`config.mk`:
```
export PLATFORM = ihp-sg13g2
export DESIGN_NAME = seg_scan
export DESIGN_NICKNAME = d
export VERILOG_FILES = /design/src/rtl/seg_scan.sv
export SDC_FILE = /design/constraint.sdc
export NUM_CORES = 1
export LEC_CHECK = 0
export BUFFER_PORTS_ARGS = -buffer_cell sg13g2_buf_2
export CORE_MARGIN = 17
export CORE_UTILIZATION = 33
export CTS_CLUSTER_SIZE = 8
export DETAILED_ROUTE_END_ITERATION = 8
export PLACE_DENSITY_LB_ADDON = 0.1
export RECOVER_POWER = 50
export SETUP_SLACK_MARGIN = 0.1
export SYNTH_ARGS = -nofsm -noshare
export SYNTH_HDL_FRONTEND = slang
export SYNTH_SLANG_ARGS = --single-unit
```
`constraint.sdc`:
```
create_clock -name clk -period 3.2 [get_ports clk]
set_input_delay 0.16 -clock clk [delete_from_list [all_inputs] [get_ports clk]]
set_output_delay 0.16 -clock clk [all_outputs]
set_load 0.01 [all_outputs]
```
`src/rtl/seg_scan.sv`:
```
// Five-digit multiplexed seven-segment scanner with frame-synchronous data
// updates, per-slot anti-ghost blanking, and flash/blank display modes.
module seg_scan #(
    parameter int DIGIT_TICKS  = 1000,
    parameter int BLANK_TICKS  = 2,
    parameter int FLASH_FRAMES = 100
) (
    input  logic        clk,
    input  logic        reset,
    input  logic        scan_tick,
    input  logic [39:0] data_in,
    input  logic        data_load,
    input  logic [2:0]  seg_mode,
    output logic [4:0]  digit_sel,
    output logic [7:0]  seg_out,
    output logic [2:0]  flash_cnt,
    output logic        frame_start
);

    localparam int TW = (DIGIT_TICKS > 1) ? $clog2(DIGIT_TICKS) : 1;
    localparam int FW = (FLASH_FRAMES > 1) ? $clog2(FLASH_FRAMES) : 1;
    localparam logic [TW-1:0] TICK_LAST  = TW'(DIGIT_TICKS - 1);
    localparam logic [TW-1:0] TICK_ONE   = TW'(1);
    localparam logic [TW-1:0] BLANK_END  = TW'(BLANK_TICKS);
    localparam logic [FW-1:0] FRAME_LAST = FW'(FLASH_FRAMES - 1);
    localparam logic [FW-1:0] FRAME_ONE  = FW'(1);

    typedef enum logic [1:0] {
        MODE_CONST = 2'd0,
        MODE_FLASH = 2'd1,
        MODE_BLANK = 2'd2
    } mode_t;

    // Unused mode codes collapse onto constant so they never look like a mode change.
    function automatic mode_t norm_mode(input logic [2:0] code);
        case (code)
            3'd1:    norm_mode = MODE_FLASH;
            3'd2:    norm_mode = MODE_BLANK;
            default: norm_mode = MODE_CONST;
        endcase
    endfunction

    function automatic logic [7:0] pick_byte(input logic [39:0] data, input logic [2:0] idx);
        case (idx)
            3'd0:    pick_byte = data[39:32];
            3'd1:    pick_byte = data[31:24];
            3'd2:    pick_byte = data[23:16];
            3'd3:    pick_byte = data[15:8];
            3'd4:    pick_byte = data[7:0];
            default: pick_byte = 8'h00;
        endcase
    endfunction

    logic          running_r, running_s;
    logic [TW-1:0] tick_r, tick_s;
    logic [2:0]    idx_r, idx_s;
    logic          boundary_s;
    logic [39:0]   pend_data_r, pend_data_s;
    mode_t         pend_mode_r, pend_mode_s;
    logic [39:0]   act_data_r, act_data_s;
    mode_t         act_mode_r, act_mode_s;
    logic          phase_on_r, phase_on_s;
    logic [FW-1:0] frame_r, frame_s;
    logic [2:0]    flash_cnt_s;
    logic [4:0]    digit_sel_s;
    logic [7:0]    seg_out_s;

    // Scan position: the first tick after reset only enables digit 0.
    always_comb begin
        running_s  = running_r;
        tick_s     = tick_r;
        idx_s      = idx_r;
        boundary_s = 1'b0;
        if (scan_tick) begin
            if (!running_r) begin
                running_s = 1'b1;
            end else if (tick_r == TICK_LAST) begin
                tick_s = '0;
                if (idx_r == 3'd4) begin
                    idx_s      = 3'd0;
                    boundary_s = 1'b1;
                end else begin
                    idx_s = idx_r + 3'd1;
                end
            end else begin
                tick_s = tick_r + TICK_ONE;
            end
        end else begin
            running_s = running_r;
        end
    end

    // Pending capture and frame-boundary copy; a coincident load goes straight through.
    always_comb begin
        pend_data_s = data_load ? data_in : pend_data_r;
        pend_mode_s = data_load ? norm_mode(seg_mode) : pend_mode_r;
        act_data_s  = boundary_s ? pend_data_s : act_data_r;
        act_mode_s  = boundary_s ? pend_mode_s : act_mode_r;
    end

    // Flash phase, frame counter and completed-cycle count.
    always_comb begin
        phase_on_s  = phase_on_r;
        frame_s     = frame_r;
        flash_cnt_s = flash_cnt;
        if (boundary_s && (act_mode_s != act_mode_r)) begin
            phase_on_s  = 1'b1;
            frame_s     = '0;
            flash_cnt_s = 3'd0;
        end else if (act_mode_r == MODE_FLASH) begin
            if (boundary_s) begin
                if (frame_r == FRAME_LAST) begin
                    frame_s    = '0;
                    phase_on_s = ~phase_on_r;
                    if (!phase_on_r && (flash_cnt != 3'd7)) begin
                        flash_cnt_s = flash_cnt + 3'd1;
                    end else begin
                        flash_cnt_s = flash_cnt;
                    end
                end else begin
                    frame_s = frame_r + FRAME_ONE;
                end
            end else begin
                frame_s = frame_r;
            end
        end else if (act_mode_r == MODE_BLANK) begin
            phase_on_s  = 1'b1;
            frame_s     = '0;
            flash_cnt_s = 3'd0;
        end else begin
            phase_on_s = 1'b1;
            frame_s    = '0;
        end
    end

    // Output drive is computed from the post-tick state so it lands one clk after the tick.
    always_comb begin
        digit_sel_s = digit_sel;
        seg_out_s   = seg_out;
        if (scan_tick) begin
            digit_sel_s = ~(5'b00001 << idx_s);
            if (tick_s < BLANK_END) begin
                seg_out_s = 8'h00;
            end else if (act_mode_s == MODE_BLANK) begin
                seg_out_s = 8'h00;
            end else if ((act_mode_s == MODE_FLASH) && !phase_on_s) begin
                seg_out_s = 8'h00;
            end else begin
                seg_out_s = pick_byte(act_data_s, idx_s);
            end
        end else begin
            digit_sel_s = digit_sel;
        end
    end

    // State and output registers.
    always_ff @(posedge clk) begin
        if (reset) begin
            running_r   <= 1'b0;
            tick_r      <= '0;
            idx_r       <= 3'd0;
            pend_data_r <= 40'h0;
            pend_mode_r <= MODE_CONST;
            act_data_r  <= 40'h0;
            act_mode_r  <= MODE_CONST;
            phase_on_r  <= 1'b1;
            frame_r     <= '0;
            flash_cnt   <= 3'd0;
            digit_sel   <= 5'b11111;
            seg_out     <= 8'h00;
            frame_start <= 1'b0;
        end else begin
            running_r   <= running_s;
            tick_r      <= tick_s;
            idx_r       <= idx_s;
            pend_data_r <= pend_data_s;
            pend_mode_r <= pend_mode_s;
            act_data_r  <= act_data_s;
            act_mode_r  <= act_mode_s;
            phase_on_r  <= phase_on_s;
            frame_r     <= frame_s;
            flash_cnt   <= flash_cnt_s;
            digit_sel   <= digit_sel_s;
            seg_out     <= seg_out_s;
            frame_start <= boundary_s;
        end
    end

endmodule

```
* After elaboration in Yosys (flattened, before gate mapping)
Cells that the tools add are included.
** Operators by class
- Add/sub/neg operators :: 4
- Magnitude comparators :: 1
- Equality and inequality tests :: 18
- Shift operators :: 1
- Mux-type cells :: 30
- Bitwise operators :: 3
- Reductions and logical operators :: 10
** Operators with widths (count)
- 2-to-1 mux 40 bit :: 2
- case mux 8 bit (5 select lines) :: 1
- 2-to-1 mux 10 bit :: 3
- 2-to-1 mux 3 bit :: 9
- 2-to-1 mux 8 bit :: 3
- adder 10 x 1 -> 10 bit, second input constant :: 1
- equality test 10 bit, second input constant :: 1
- < comparator 10 x 2 -> 1 bit, second input constant :: 1
- equality test 3 x 2 -> 1 bit, second input constant :: 3
- 2-to-1 mux 1 bit :: 8
- adder 7 x 1 -> 7 bit, second input constant :: 1
- equality test 7 bit, second input constant :: 1
- 2-to-1 mux 7 bit :: 1
- adder 3 x 1 -> 3 bit, second input constant :: 2
- equality test 3 x 1 -> 1 bit, second input constant :: 2
- equality test 3 bit, second input constant :: 2
- inverter 5 bit :: 1
- << shifter 1 x 3 -> 5 bit, first input constant :: 1
- equality test 2 x 1 -> 1 bit, second input constant :: 2
- equality test 2 bit, second input constant :: 2
- 2-to-1 mux 2 bit :: 2
- != test 2 x 1 -> 1 bit, second input constant :: 2
- case mux 2 bit (2 select lines) :: 1
- AND reduction 4 bit :: 1
- 10 further kinds :: 14
** Storage, ports and cells
- Register bits :: 123

* Longest topological paths before layout
Gate-level depths: netlist of run 1.
- Depth in word-level cells :: 14
- Mapped depth :: 12

* Worst setup path after synthesis of run 1
No wires, ideal clock.
- Kind :: input port to flip-flop
- Start :: in scan_tick
- End :: reg seg_out[4]
- Setup time :: 0.138 ns
- Arrival time :: 1.382 ns
- Required time :: 3.062 ns
- Slack :: 1.680 ns
- Stages on the path :: 12
- Path through :: buf_16 > and3_1 > buf_8 > and3_2 > buf_8 > nand4_1 > buf_4 > o21ai_1 > nand2b_1 > nand4_1 > buf_4 > a221oi_1
** Between the ends
- Cells in the longest elaborated chain, start to end :: 10
- Elaborated cells on any way between the ends :: 24
** RTL lines
- from (decl) :: RTL line 10 : input logic scan_tick,
- 2-to-1 mux 1 bit :: RTL line 74 : if (scan_tick) begin
- 2-to-1 mux 2 bit :: RTL line 98 : act_mode_s = boundary_s ? pend_mode_s : act_mode_r;
- != test 2 bit :: RTL line 106 : if (boundary_s && (act_mode_s != act_mode_r)) begin
- logical AND 1 bit :: RTL line 106
- 2-to-1 mux 1 bit :: RTL line 106
- zero test 1 bit :: RTL line 146 : end else if ((act_mode_s == MODE_FLASH) && !phase_on_s) begin
- logical AND 1 bit :: RTL line 146
- 2-to-1 mux 8 bit :: RTL line 146
- 2-to-1 mux 8 bit :: RTL line 144 : end else if (act_mode_s == MODE_BLANK) begin
- 2-to-1 mux 8 bit :: RTL line 142 : if (tick_s < BLANK_END) begin
- to (signal assigned) :: RTL line 184 : seg_out <= seg_out_s;
- to (decl) :: RTL line 15 : output logic [7:0] seg_out,
Several ways; a longest one is shown, not always the timed one.
A chain may end at the register's enable or synchronous reset.

* Worst setup path in the final report of run 1
- Start :: reg running_r
- End :: reg act_data_r[26]
** Between the ends
- Cells in the longest elaborated chain, start to end :: 3
** RTL lines
- from (decl) :: RTL line 54 : logic running_r, running_s;
- from (signal assigned) :: RTL line 173 : running_r <= running_s;
- 2-to-1 mux 1 bit :: RTL line 75 : if (!running_r) begin
- 2-to-1 mux 1 bit :: RTL line 74
- 2-to-1 mux 40 bit :: RTL line 97 : act_data_s = boundary_s ? pend_data_s : act_data_r;
- to (signal assigned) :: RTL line 178 : act_data_r <= act_data_s;
- to (decl) :: RTL line 60 : logic [39:0] act_data_r, act_data_s;
No other way between the ends.

==> results of run 1 <==
routing by layer:
metal	routed length, um	part of all wire [%]
Metal3	10750	46
Metal5	0	0
Metal4	360	1.6
Metal2	12060	52
cell type report:
cell class	instances	area share (%)
Sequential cell	123	42.47
Timing Repair Buffer	112	6.292
Clock buffer	49	10.60
Inverter	17	0.6523
Multi-Input combinational cell	478	33.50
Clock inverter	5	0.1918
Tie cell	123	6.292
flip-flops by register name, summed over array words and instances, names as in the netlist:
name / count
act_data_r: 40
act_mode_r: 2
digit_sel: 5
flash_cnt: 3
frame_r: 7
frame_start: 1
idx_r: 3
pend_data_r: 40
pend_mode_r: 2
phase_on_r: 1
running_r: 1
seg_out: 8
tick_r: 10
stage by stage:
stage          power [uW]  setup slack (ns)  cell area, um2  cells
6_report             4316             1.119           14190    907
3_3_place_gp         2259             1.161           12690    853
4_1_cts              4341             1.114           14220    907
2_1_floorplan        2218             1.680           12250    792
3_5_place_dp         2262             1.120           12690    853
5_1_grt              4443            0.9237           14190    907
cells in the final DEF (no fill, tap or decap), drive strengths merged, types with 22 or more instances in the layout:
cell    count
nand2      45
dfrbpq    123
buf       161
inv        22
nor3       53
mux2       45
nor2      104
and2       46
tiehi     123
a21oi      27
o21ai      31
report_power, final:
part	total (uW)	switching (uW)	internal [uW]
clock network	2070	586	1480
registers	2120	6.45	2110
logic	129	72.0	56.4
total	4320	664	3650
tightest hold or removal path: cells and delay by family:
kind	cells	cell delay [ns]
buffers and inverters	1	0.06
and+or+nand+nor	1	0.04
AOI/OAI and AO/OA	1	0.11
logic make-up after synthesis:
group           share of synthesized area, %
compound gates                         7.277
flops                                  53.03
xor+xnor                               2.683
mux                                    7.185
simple gates                           24.67
buf+inv                                5.094
other cells                          0.06387
worst paths after layout:
path                     start              end  slack [ns]  depth (start not counted)
setup / recovery     running_r   act_data_r[26]        1.12                          9
hold / removal     data_in[32]  pend_data_r[32]        0.03                          3
setup reg to reg     running_r   act_data_r[26]        1.12                          9
hold reg to reg   flash_cnt[2]     flash_cnt[2]        0.29                          2
==> impl_metrics.py, run 1 <==
metrics = {
    "clock_network": {
        "cts_sinks": 123,
        "ctsHtreeMaxLevel": 5,
        "postCtsSetupBuffers": 0,
        "cts_tree": "built",
        "clockBufferDepth": 3,
        "clk_pin_slew_worst_paths_ns": 0.02,
        "clk_latency_ns": 0.37,
        "cts_resized": 0,
        "clock-root-buffer": "buf_8",
        "cts_made_buffers": 49,
        "holdBufCountCts": 0,
    },
    "grt": {
        "use_metal2_pct": 15.55,
        "grt_overflow_total": 0,
        "metal4_usage_pct": 0,
        "grt_max_degree": 17,
        "grt-busiest-layer": "Metal2",
        "grt_pass1_wl_mm": 36.34,
        "metal3_usage_pct": 11.18,
        "grt_pass1_vias": 5473,
        "antenna_found_initial": 0,
        "grt_use_total_pct": 6.577,
    },
    "logic_synthesis": {
        "yosysTopAreaCellShare_pct": 53.03,
        "synth.largest_area_cell": "dfrbpq_1",
        "ys_seq_area_share_pct": 53.03,
        "ys.flop_type": "dfrbpq_1",
        "synth_common_cells": "123 x dfrbpq_1, 103 x nor2_1, 53 x nor3_1",
        "yosysMostFrequentCell": "dfrbpq_1",
        "synth.distinct_cells": 33,
        "synthTopCellsByArea": "dfrbpq_1 53%, mux2_1 7.2%, nor2_1 6.6%",
        "syn_inst": 670,
        "ys_ff_latch": 123,
        "yosysWarningCount": 1,
        "synth_area_um2": 11360,
        "avgSynthCellArea_um2": 16.96,
    },
    "run_status": {
        "violations": "max-fanout violations",
        "status": "finished with violations",
    },
    "setup_path": {
        "critPathTopFamily": "simple AND/OR/NAND/NOR gates",
        "worstPathRequired_ns": 3.43,
        "worstSetupPathType": "reg2reg",
        "critPathCaptureType": "flip-flop",
        "path_buf_inv": 4,
        "worstPathMaxFanout": 8,
        "arrival_ns": 2.31,
        "cp_slowest_cell": "nor3_1",
        "worstPathCellList": "and3_1, nand3_1, nor3_1, buf_1, buf_1, buf_1, buf_1, nor2_1, nor3_1",
        "slowest_delay_ns": 0.35,
        "startpoint_type": "flip-flop",
        "cpMostUsedCell": "buf_1",
    },
    "drt": {
        "postRouteWirelength_mm": 23.17,
        "drc": 0,
        "dr.pass1.iters": 4,
        "wl_per_cell_um": 25.54,
        "vias": 4996,
        "via_per_inst": 5.508,
        "drt_iter0_drc": 209,
        "ant_nets": 0,
    },
    "sta": {
        "setup_tns_ns": 0,
        "hold_viol_final": 0,
        "slew_viol_final": 0,
        "grt_setup_unrepaired": "false",
        "final-setup-viol-count": 0,
        "drv_fanout": 1,
        "finalClockSkew_ns": 0.005650,
        "post-route-min-period_ns": 2.081,
        "max_freq_mhz": 480.5,
        "tightest_slew_ns": 0.5159,
        "finalCritPeriodShare_pct": 65.04,
        "hold_ws_ns": 0.03398,
        "slew_headroom_pct": 79.42,
    },
    "cells_and_area": {
        "fillers": 2103,
        "n_antenna_cell": 0,
        "area_delta_synth_final_pct": 24.84,
        "regArea_um2": 6026,
        "final_nets": 951,
        "fin_util_pct": 42.20,
        "drive_gt1_share_pct": 10.47,
        "multi_input_area_um2": 4752,
    },
    "die": {
        "well_tap_count": 0,
        "initial_utilization_pct": 33.80,
        "core_area_um2": 33620,
        "ios": 64,
        "die_w_um": 219.6,
        "die_h_um": 219.6,
        "fp-row-count": 48,
        "die-area_um2": 48210,
    },
    "flow_run": {
        "cap_viol_max_count": 0,
    },
    "hold_path": {
        "holdCritPathClass": "in2reg",
    },
    "place": {
        "gp_congestion": 0.4942,
        "io_buffers": 63,
        "dp.final_hpwl_mm": 18.20,
    },
    "pwr": {
        "p_per_area_nw_per_um2": 304.2,
        "vdd_drop_max_mv": 5.200,
        "p_leak_uw": 1.279,
    },
}
No activity file was read; power rests on OpenSTA's default activity.
==> run 2, diff against run 1 <==
- clock period: 3.2 -> 2.1 ns (I/O delays scaled with it)
==> run 2 against run 1 <==
  * The run still ends with max-fanout violations unresolved
  * Combinational power is 69% higher
  * Critical path depth is 2 higher
  * Routed wire length is 1.3% lower
  * Utilization is 1.1 points higher
  * Die area stayed put
  * Clock skew is 0.0019 ns higher
  * Largest cell class unchanged
==> impl_metrics.py, run 2 (synthesis gave the netlist of run 1 again) <==
metrics = {
    "sta": {
        "post-route-min-period_ns": 1.824,
        "finalCritPeriodShare_pct": 86.85,
        "setup_tns_ns": 0,
        "drv_fanout": 1,
        "final-setup-viol-count": 0,
        "slew_viol_final": 0,
        "grt_setup_unrepaired": "false",
        "setup_ws_ns": 0.2762,
        "slew_headroom_pct": 81.45,
        "hold_viol_final": 0,
        "tightest_slew_ns": 0.4651,
        "max_freq_mhz": 548.3,
        "finalClockSkew_ns": 0.007541,
    },
    "pwr": {
        "finalPower_uw": 6596,
        "vdd_drop_max_mv": 8.531,
        "p_per_area_nw_per_um2": 453.0,
        "p_leak_uw": 1.268,
    },
    "die": {
        "die-area_um2": 48210,
        "well_tap_count": 0,
        "core_area_um2": 33620,
        "die_w_um": 219.6,
        "initial_utilization_pct": 33.80,
        "die_h_um": 219.6,
        "ios": 64,
        "fp-row-count": 48,
    },
    "drt": {
        "postRouteWirelength_mm": 22.86,
        "drt_iter0_drc": 179,
        "via_per_inst": 5.386,
        "vias": 5036,
        "dr.pass1.iters": 4,
        "wl_per_cell_um": 24.45,
        "drc": 0,
        "ant_nets": 0,
    },
    "place": {
        "dp.final_hpwl_mm": 18.12,
        "gp_congestion": 0.4882,
        "io_buffers": 63,
        "place_area_um2": 12760,
        "post-place-ws_ns": 0.3140,
    },
    "grt": {
        "grt_overflow_total": 0,
        "antenna_found_initial": 0,
        "grt_max_degree": 17,
        "grt_pass1_vias": 5440,
        "grt_use_total_pct": 6.567,
        "grt_pass1_wl_mm": 36.30,
    },
    "cells_and_area": {
        "fin_area_um2": 14560,
        "n_antenna_cell": 0,
        "drive_gt1_share_pct": 10.05,
        "final_cell_mix": "123 x dfrbpq_1, 123 x tiehi, 103 x nor2_1",
        "final_nets": 979,
        "area_delta_synth_final_pct": 28.13,
        "reg_top3": "act_data_r: 40 flops, pend_data_r: 40 flops, tick_r: 10 flops",
    },
    "clock_network": {
        "clk_latency_ns": 0.37,
        "ctsHtreeMaxLevel": 5,
        "clockBufferDepth": 3,
        "clock-root-buffer": "buf_8",
        "clk_pin_slew_worst_paths_ns": 0.02,
        "cts_sinks": 123,
        "cts_made_buffers": 49,
        "cts_tree": "built",
    },
    "hold_path": {
        "holdCritPathClass": "in2reg",
    },
    "setup_path": {
        "critPathCaptureType": "flip-flop",
        "worstPathRequired_ns": 2.33,
        "worstPathMaxFanout": 8,
        "startpoint_type": "input port",
        "worstSetupPathType": "in2reg",
        "arrival_ns": 2.06,
    },
    "flow_run": {
        "cap_viol_max_count": 0,
    },
    "run_status": {
        "status": "finished with violations",
        "violations": "max-fanout violations",
    },
}
==> run 2: cell type report <==
type | count | area, um2
fillers | 2067 | 19060
flip-flops and latches | 123 | 6026
clock buffers | 49 | 1504
inverters | 17 | 92.53
tie cells | 123 | 892.7
clock inverters | 5 | 27.22
repair buffers | 140 | 1266
multi-input cells | 478 | 4752
==> run 2: path summary, 6_finish.rpt <==
path / slack (ns) / end / from / cells past startpoint
worst max-delay path: 0.28 / seg_out[5] / scan_tick / 11
worst min-delay path: 0.03 / pend_data_r[23] / data_in[23] / 3
worst max register to register: 0.29 / seg_out[5] / running_r / 9
worst min register to register: 0.30 / flash_cnt[2] / flash_cnt[2] / 2
==> run 2: where the power goes <==
group / switching [uW] / total [uW] / internal, uW
Clock: 891 / 3150 / 2260
Sequential: 9.20 / 3230 / 3220
Combinational: 112 / 218 / 106
Total: 1010 / 6600 / 5580
==> run 2: per-stage QoR <==
step | hold WS (ns) | cells | utilization, %
floorplan | 0.2520 | 792 | -
global placement | 0.2903 | 862 | 37.95
detailed placement | 0.3022 | 862 | 37.95
CTS | 0.00003186 | 932 | 43.28
global route | 0.0006734 | 935 | 43.31
finish | 0.02922 | 935 | 43.31
==> run 2: what timing repair did <==
item	in CTS	in global routing
hold buffers	16	3
setup endpoints to repair	0	0
endpoints found under the hold margin	18	3
setup buffers	0	0
resized for setup	0	0
==> run 2: metal layers <==
layer	part of all wire (%)	global-route usage, %	wire length [um]
Metal2	52	15.79	11990
Metal3	46	10.96	10530
Metal4	1.5	0	341
Metal5	0	0	0
==> run 2: worst max-delay path, stage by stage <==
cell	delay, ns
dlygate4sd3_1	0.35
buf_1	0.12
and3_1	0.22
and3_1	0.24
nand4_1	0.21
buf_1	0.18
buf_1	0.19
a21oi_1	0.15
o21ai_1	0.08
a22oi_1	0.13
a22oi_1	0.08
==> run 3, diff against run 2 <==
- RECOVER_POWER: 50 -> 25
==> run 3 against run 2 <==
  * The flow still finishes with violations (max-fanout violations)
  * Worst hold slack about the same
  * First-iteration DRC count decreased by 2.8%
  * Utilization increased by 0.059 points
  * Sequential share of layout area decreased by 0.056 points
  * Sequential power about the same
  * Combinational power about the same
  * Clock power about the same
  * Clock skew about the same
  * Via count increased by 0.18%
  * Critical path depth unchanged
  * Clock-buffer cell count unchanged
  * Worst setup slack improved by 0.034 ns
  * Critical path type unchanged
  * Largest power group unchanged
==> impl_metrics.py, run 3 (synthesis gave the netlist of run 1 again) <==
metrics = {
    "run_status": {
        "status": "finished with violations",
        "violations": "max-fanout violations",
    },
    "die": {
        "well_tap_count": 0,
        "core_area_um2": 33620,
        "ios": 64,
        "die_h_um": 219.6,
        "initial_utilization_pct": 33.80,
        "die_w_um": 219.6,
        "die-area_um2": 48210,
        "fp-row-count": 48,
    },
    "sta": {
        "finalClockSkew_ns": 0.007543,
        "grt_setup_unrepaired": "false",
        "slew_headroom_pct": 81.47,
        "max_freq_mhz": 558.8,
        "final-setup-viol-count": 0,
        "slew_viol_final": 0,
        "finalCritPeriodShare_pct": 85.22,
        "drv_fanout": 1,
        "post-route-min-period_ns": 1.790,
        "setup_tns_ns": 0,
        "hold_viol_final": 0,
        "tightest_slew_ns": 0.4647,
    },
    "pwr": {
        "clkPwrFrac_pct": 47.8,
        "internal-power_uw": 5583,
        "p_per_area_nw_per_um2": 452.4,
        "pwr-share-seq_pct": 48.9,
        "p_leak_uw": 1.268,
        "p_switching_uw": 1012,
        "combPwrFrac_pct": 3.3,
        "vdd_drop_max_mv": 8.531,
        "p_sw_share_pct": 15.34,
        "finalPower_uw": 6596,
    },
    "clock_network": {
        "ctsHtreeMaxLevel": 5,
        "clk_pin_slew_worst_paths_ns": 0.02,
        "cts_resized": 0,
        "clk_latency_ns": 0.37,
        "clockBufferDepth": 3,
        "cts_sinks": 123,
        "clock-root-buffer": "buf_8",
        "cts_made_buffers": 49,
        "cts_tree": "built",
    },
    "cells_and_area": {
        "n_antenna_cell": 0,
        "final_nets": 979,
        "reg_top3": "act_data_r: 40 flops, pend_data_r: 40 flops, tick_r: 10 flops",
        "drive_gt1_share_pct": 11.34,
        "final_cell_mix": "123 x dfrbpq_1, 123 x tiehi, 103 x nor2_1",
        "instances_no_fill": 935,
        "area_delta_synth_final_pct": 28.31,
    },
    "setup_path": {
        "crit-reg2reg-launch": "running_r",
        "slowest_delay_ns": 0.35,
        "cp_slowest_cell": "dlygate4sd3_1",
        "r2r-end": "seg_out[5]",
        "critPathCaptureType": "flip-flop",
        "worstPathRequired_ns": 2.33,
        "cpMostUsedCell": "buf_1",
        "worstPathCellList": "dlygate4sd3_1, buf_1, and3_1, and3_2, nand4_1, buf_1, buf_1, a21oi_1, o21ai_1, a22oi_1, a22oi_1",
        "arrival_ns": 2.02,
        "worstPathMaxFanout": 8,
        "reg2reg_depth": 9,
        "reg2reg_slack_ns": 0.33,
        "startpoint_type": "input port",
        "worstSetupPathType": "in2reg",
    },
    "place": {
        "dp.final_hpwl_mm": 18.12,
        "io_buffers": 63,
        "post-place-cells": 862,
        "gp_congestion": 0.4882,
    },
    "flow_run": {
        "cap_viol_max_count": 0,
    },
    "drt": {
        "dr.pass1.iters": 4,
        "vias": 5045,
        "drt_iter0_drc": 174,
        "wl_per_cell_um": 24.46,
        "via_per_inst": 5.396,
        "postRouteWirelength_mm": 22.87,
        "drc": 0,
        "ant_nets": 0,
    },
    "grt": {
        "grt_pass1_vias": 5440,
        "grt_pass1_wl_mm": 36.30,
        "grt_max_degree": 17,
        "grt_overflow_total": 0,
        "grt_use_total_pct": 6.567,
        "antenna_found_initial": 0,
    },
    "hold_path": {
        "min_to": "pend_data_r[23]",
        "min_from": "data_in[23]",
        "hold_path_depth": 3,
        "holdCritPathClass": "in2reg",
    },
}
run 3: cell count changes in the layout (fill, tap and decap cells not counted):
cell,change
and3_2,+1
buf_1,-11
and3_1,-1
buf_2,+11
run 3: critical path: cells and delay by family:
kind	cells	cell delay (ns)
buf+inv	4	0.84
simple gates	3	0.64
compound gates	4	0.44
run 3: layout make-up:
type	instances	area, um2
Sequential cell	123	6026
Clock buffer	49	1504
Timing Repair Buffer	140	1286
Tie cell	123	892.7
Fill cell	2061	19040
Inverter	17	92.53
Clock inverter	5	27.22
Multi-Input combinational cell	478	4752
run 3: power by group through the flow:
| stage | sequential [uW] | clock, uW | combinational [uW] |
|---|---|---|---|
| 6_report | 3230 | 3150 | 218 |
| 5_1_grt | 3230 | 3320 | 247 |
| 4_1_cts | 3230 | 3200 | 217 |
| 3_5_place_dp | 3250 | 0 | 198 |
| 3_3_place_gp | 3250 | 0 | 198 |
| 2_1_floorplan | 3250 | 0 | 133 |
run 3: worst max path at each step:
stage               from             end  slack, ns
2_1_floorplan  running_r      seg_out[4]       0.60
3_3_place_gp   scan_tick  act_data_r[16]       0.36
3_5_place_dp   running_r      seg_out[6]       0.31
4_1_cts        running_r  act_data_r[15]       0.31
5_1_grt        running_r  act_data_r[15]       0.13
6_report       scan_tick      seg_out[5]       0.31
run 3: through the flow:
stage               util (%)  setup WS (ns)  hold slack (ns)  area, um2
floorplan                  -         0.6039           0.2520      12250
CTS                    43.28         0.3077       0.00003186      14550
global route           43.37         0.1322        0.0006734      14580
detailed placement     37.95         0.3140           0.3022      12760
global placement       37.95         0.3631           0.2903      12760
finish                 43.37         0.3103          0.02922      14580
run 3: repair_timing:
action / CTS / global route
hold buffers: 16 / 3
setup buffers: 0 / 0
hold endpoints to repair: 18 / 3
setup endpoints to repair: 0 / 0
run 3: layer usage:
| layer | global-route usage, % | vias up | routed length, um |
|---|---|---|---|
| Metal1 | - | 2759 | - |
| Metal2 | 15.79 | 2236 | 11990 |
| Metal3 | 10.96 | 50 | 10540 |
| Metal4 | 0 | 0 | 345 |
| Metal5 | 0 | - | 0 |
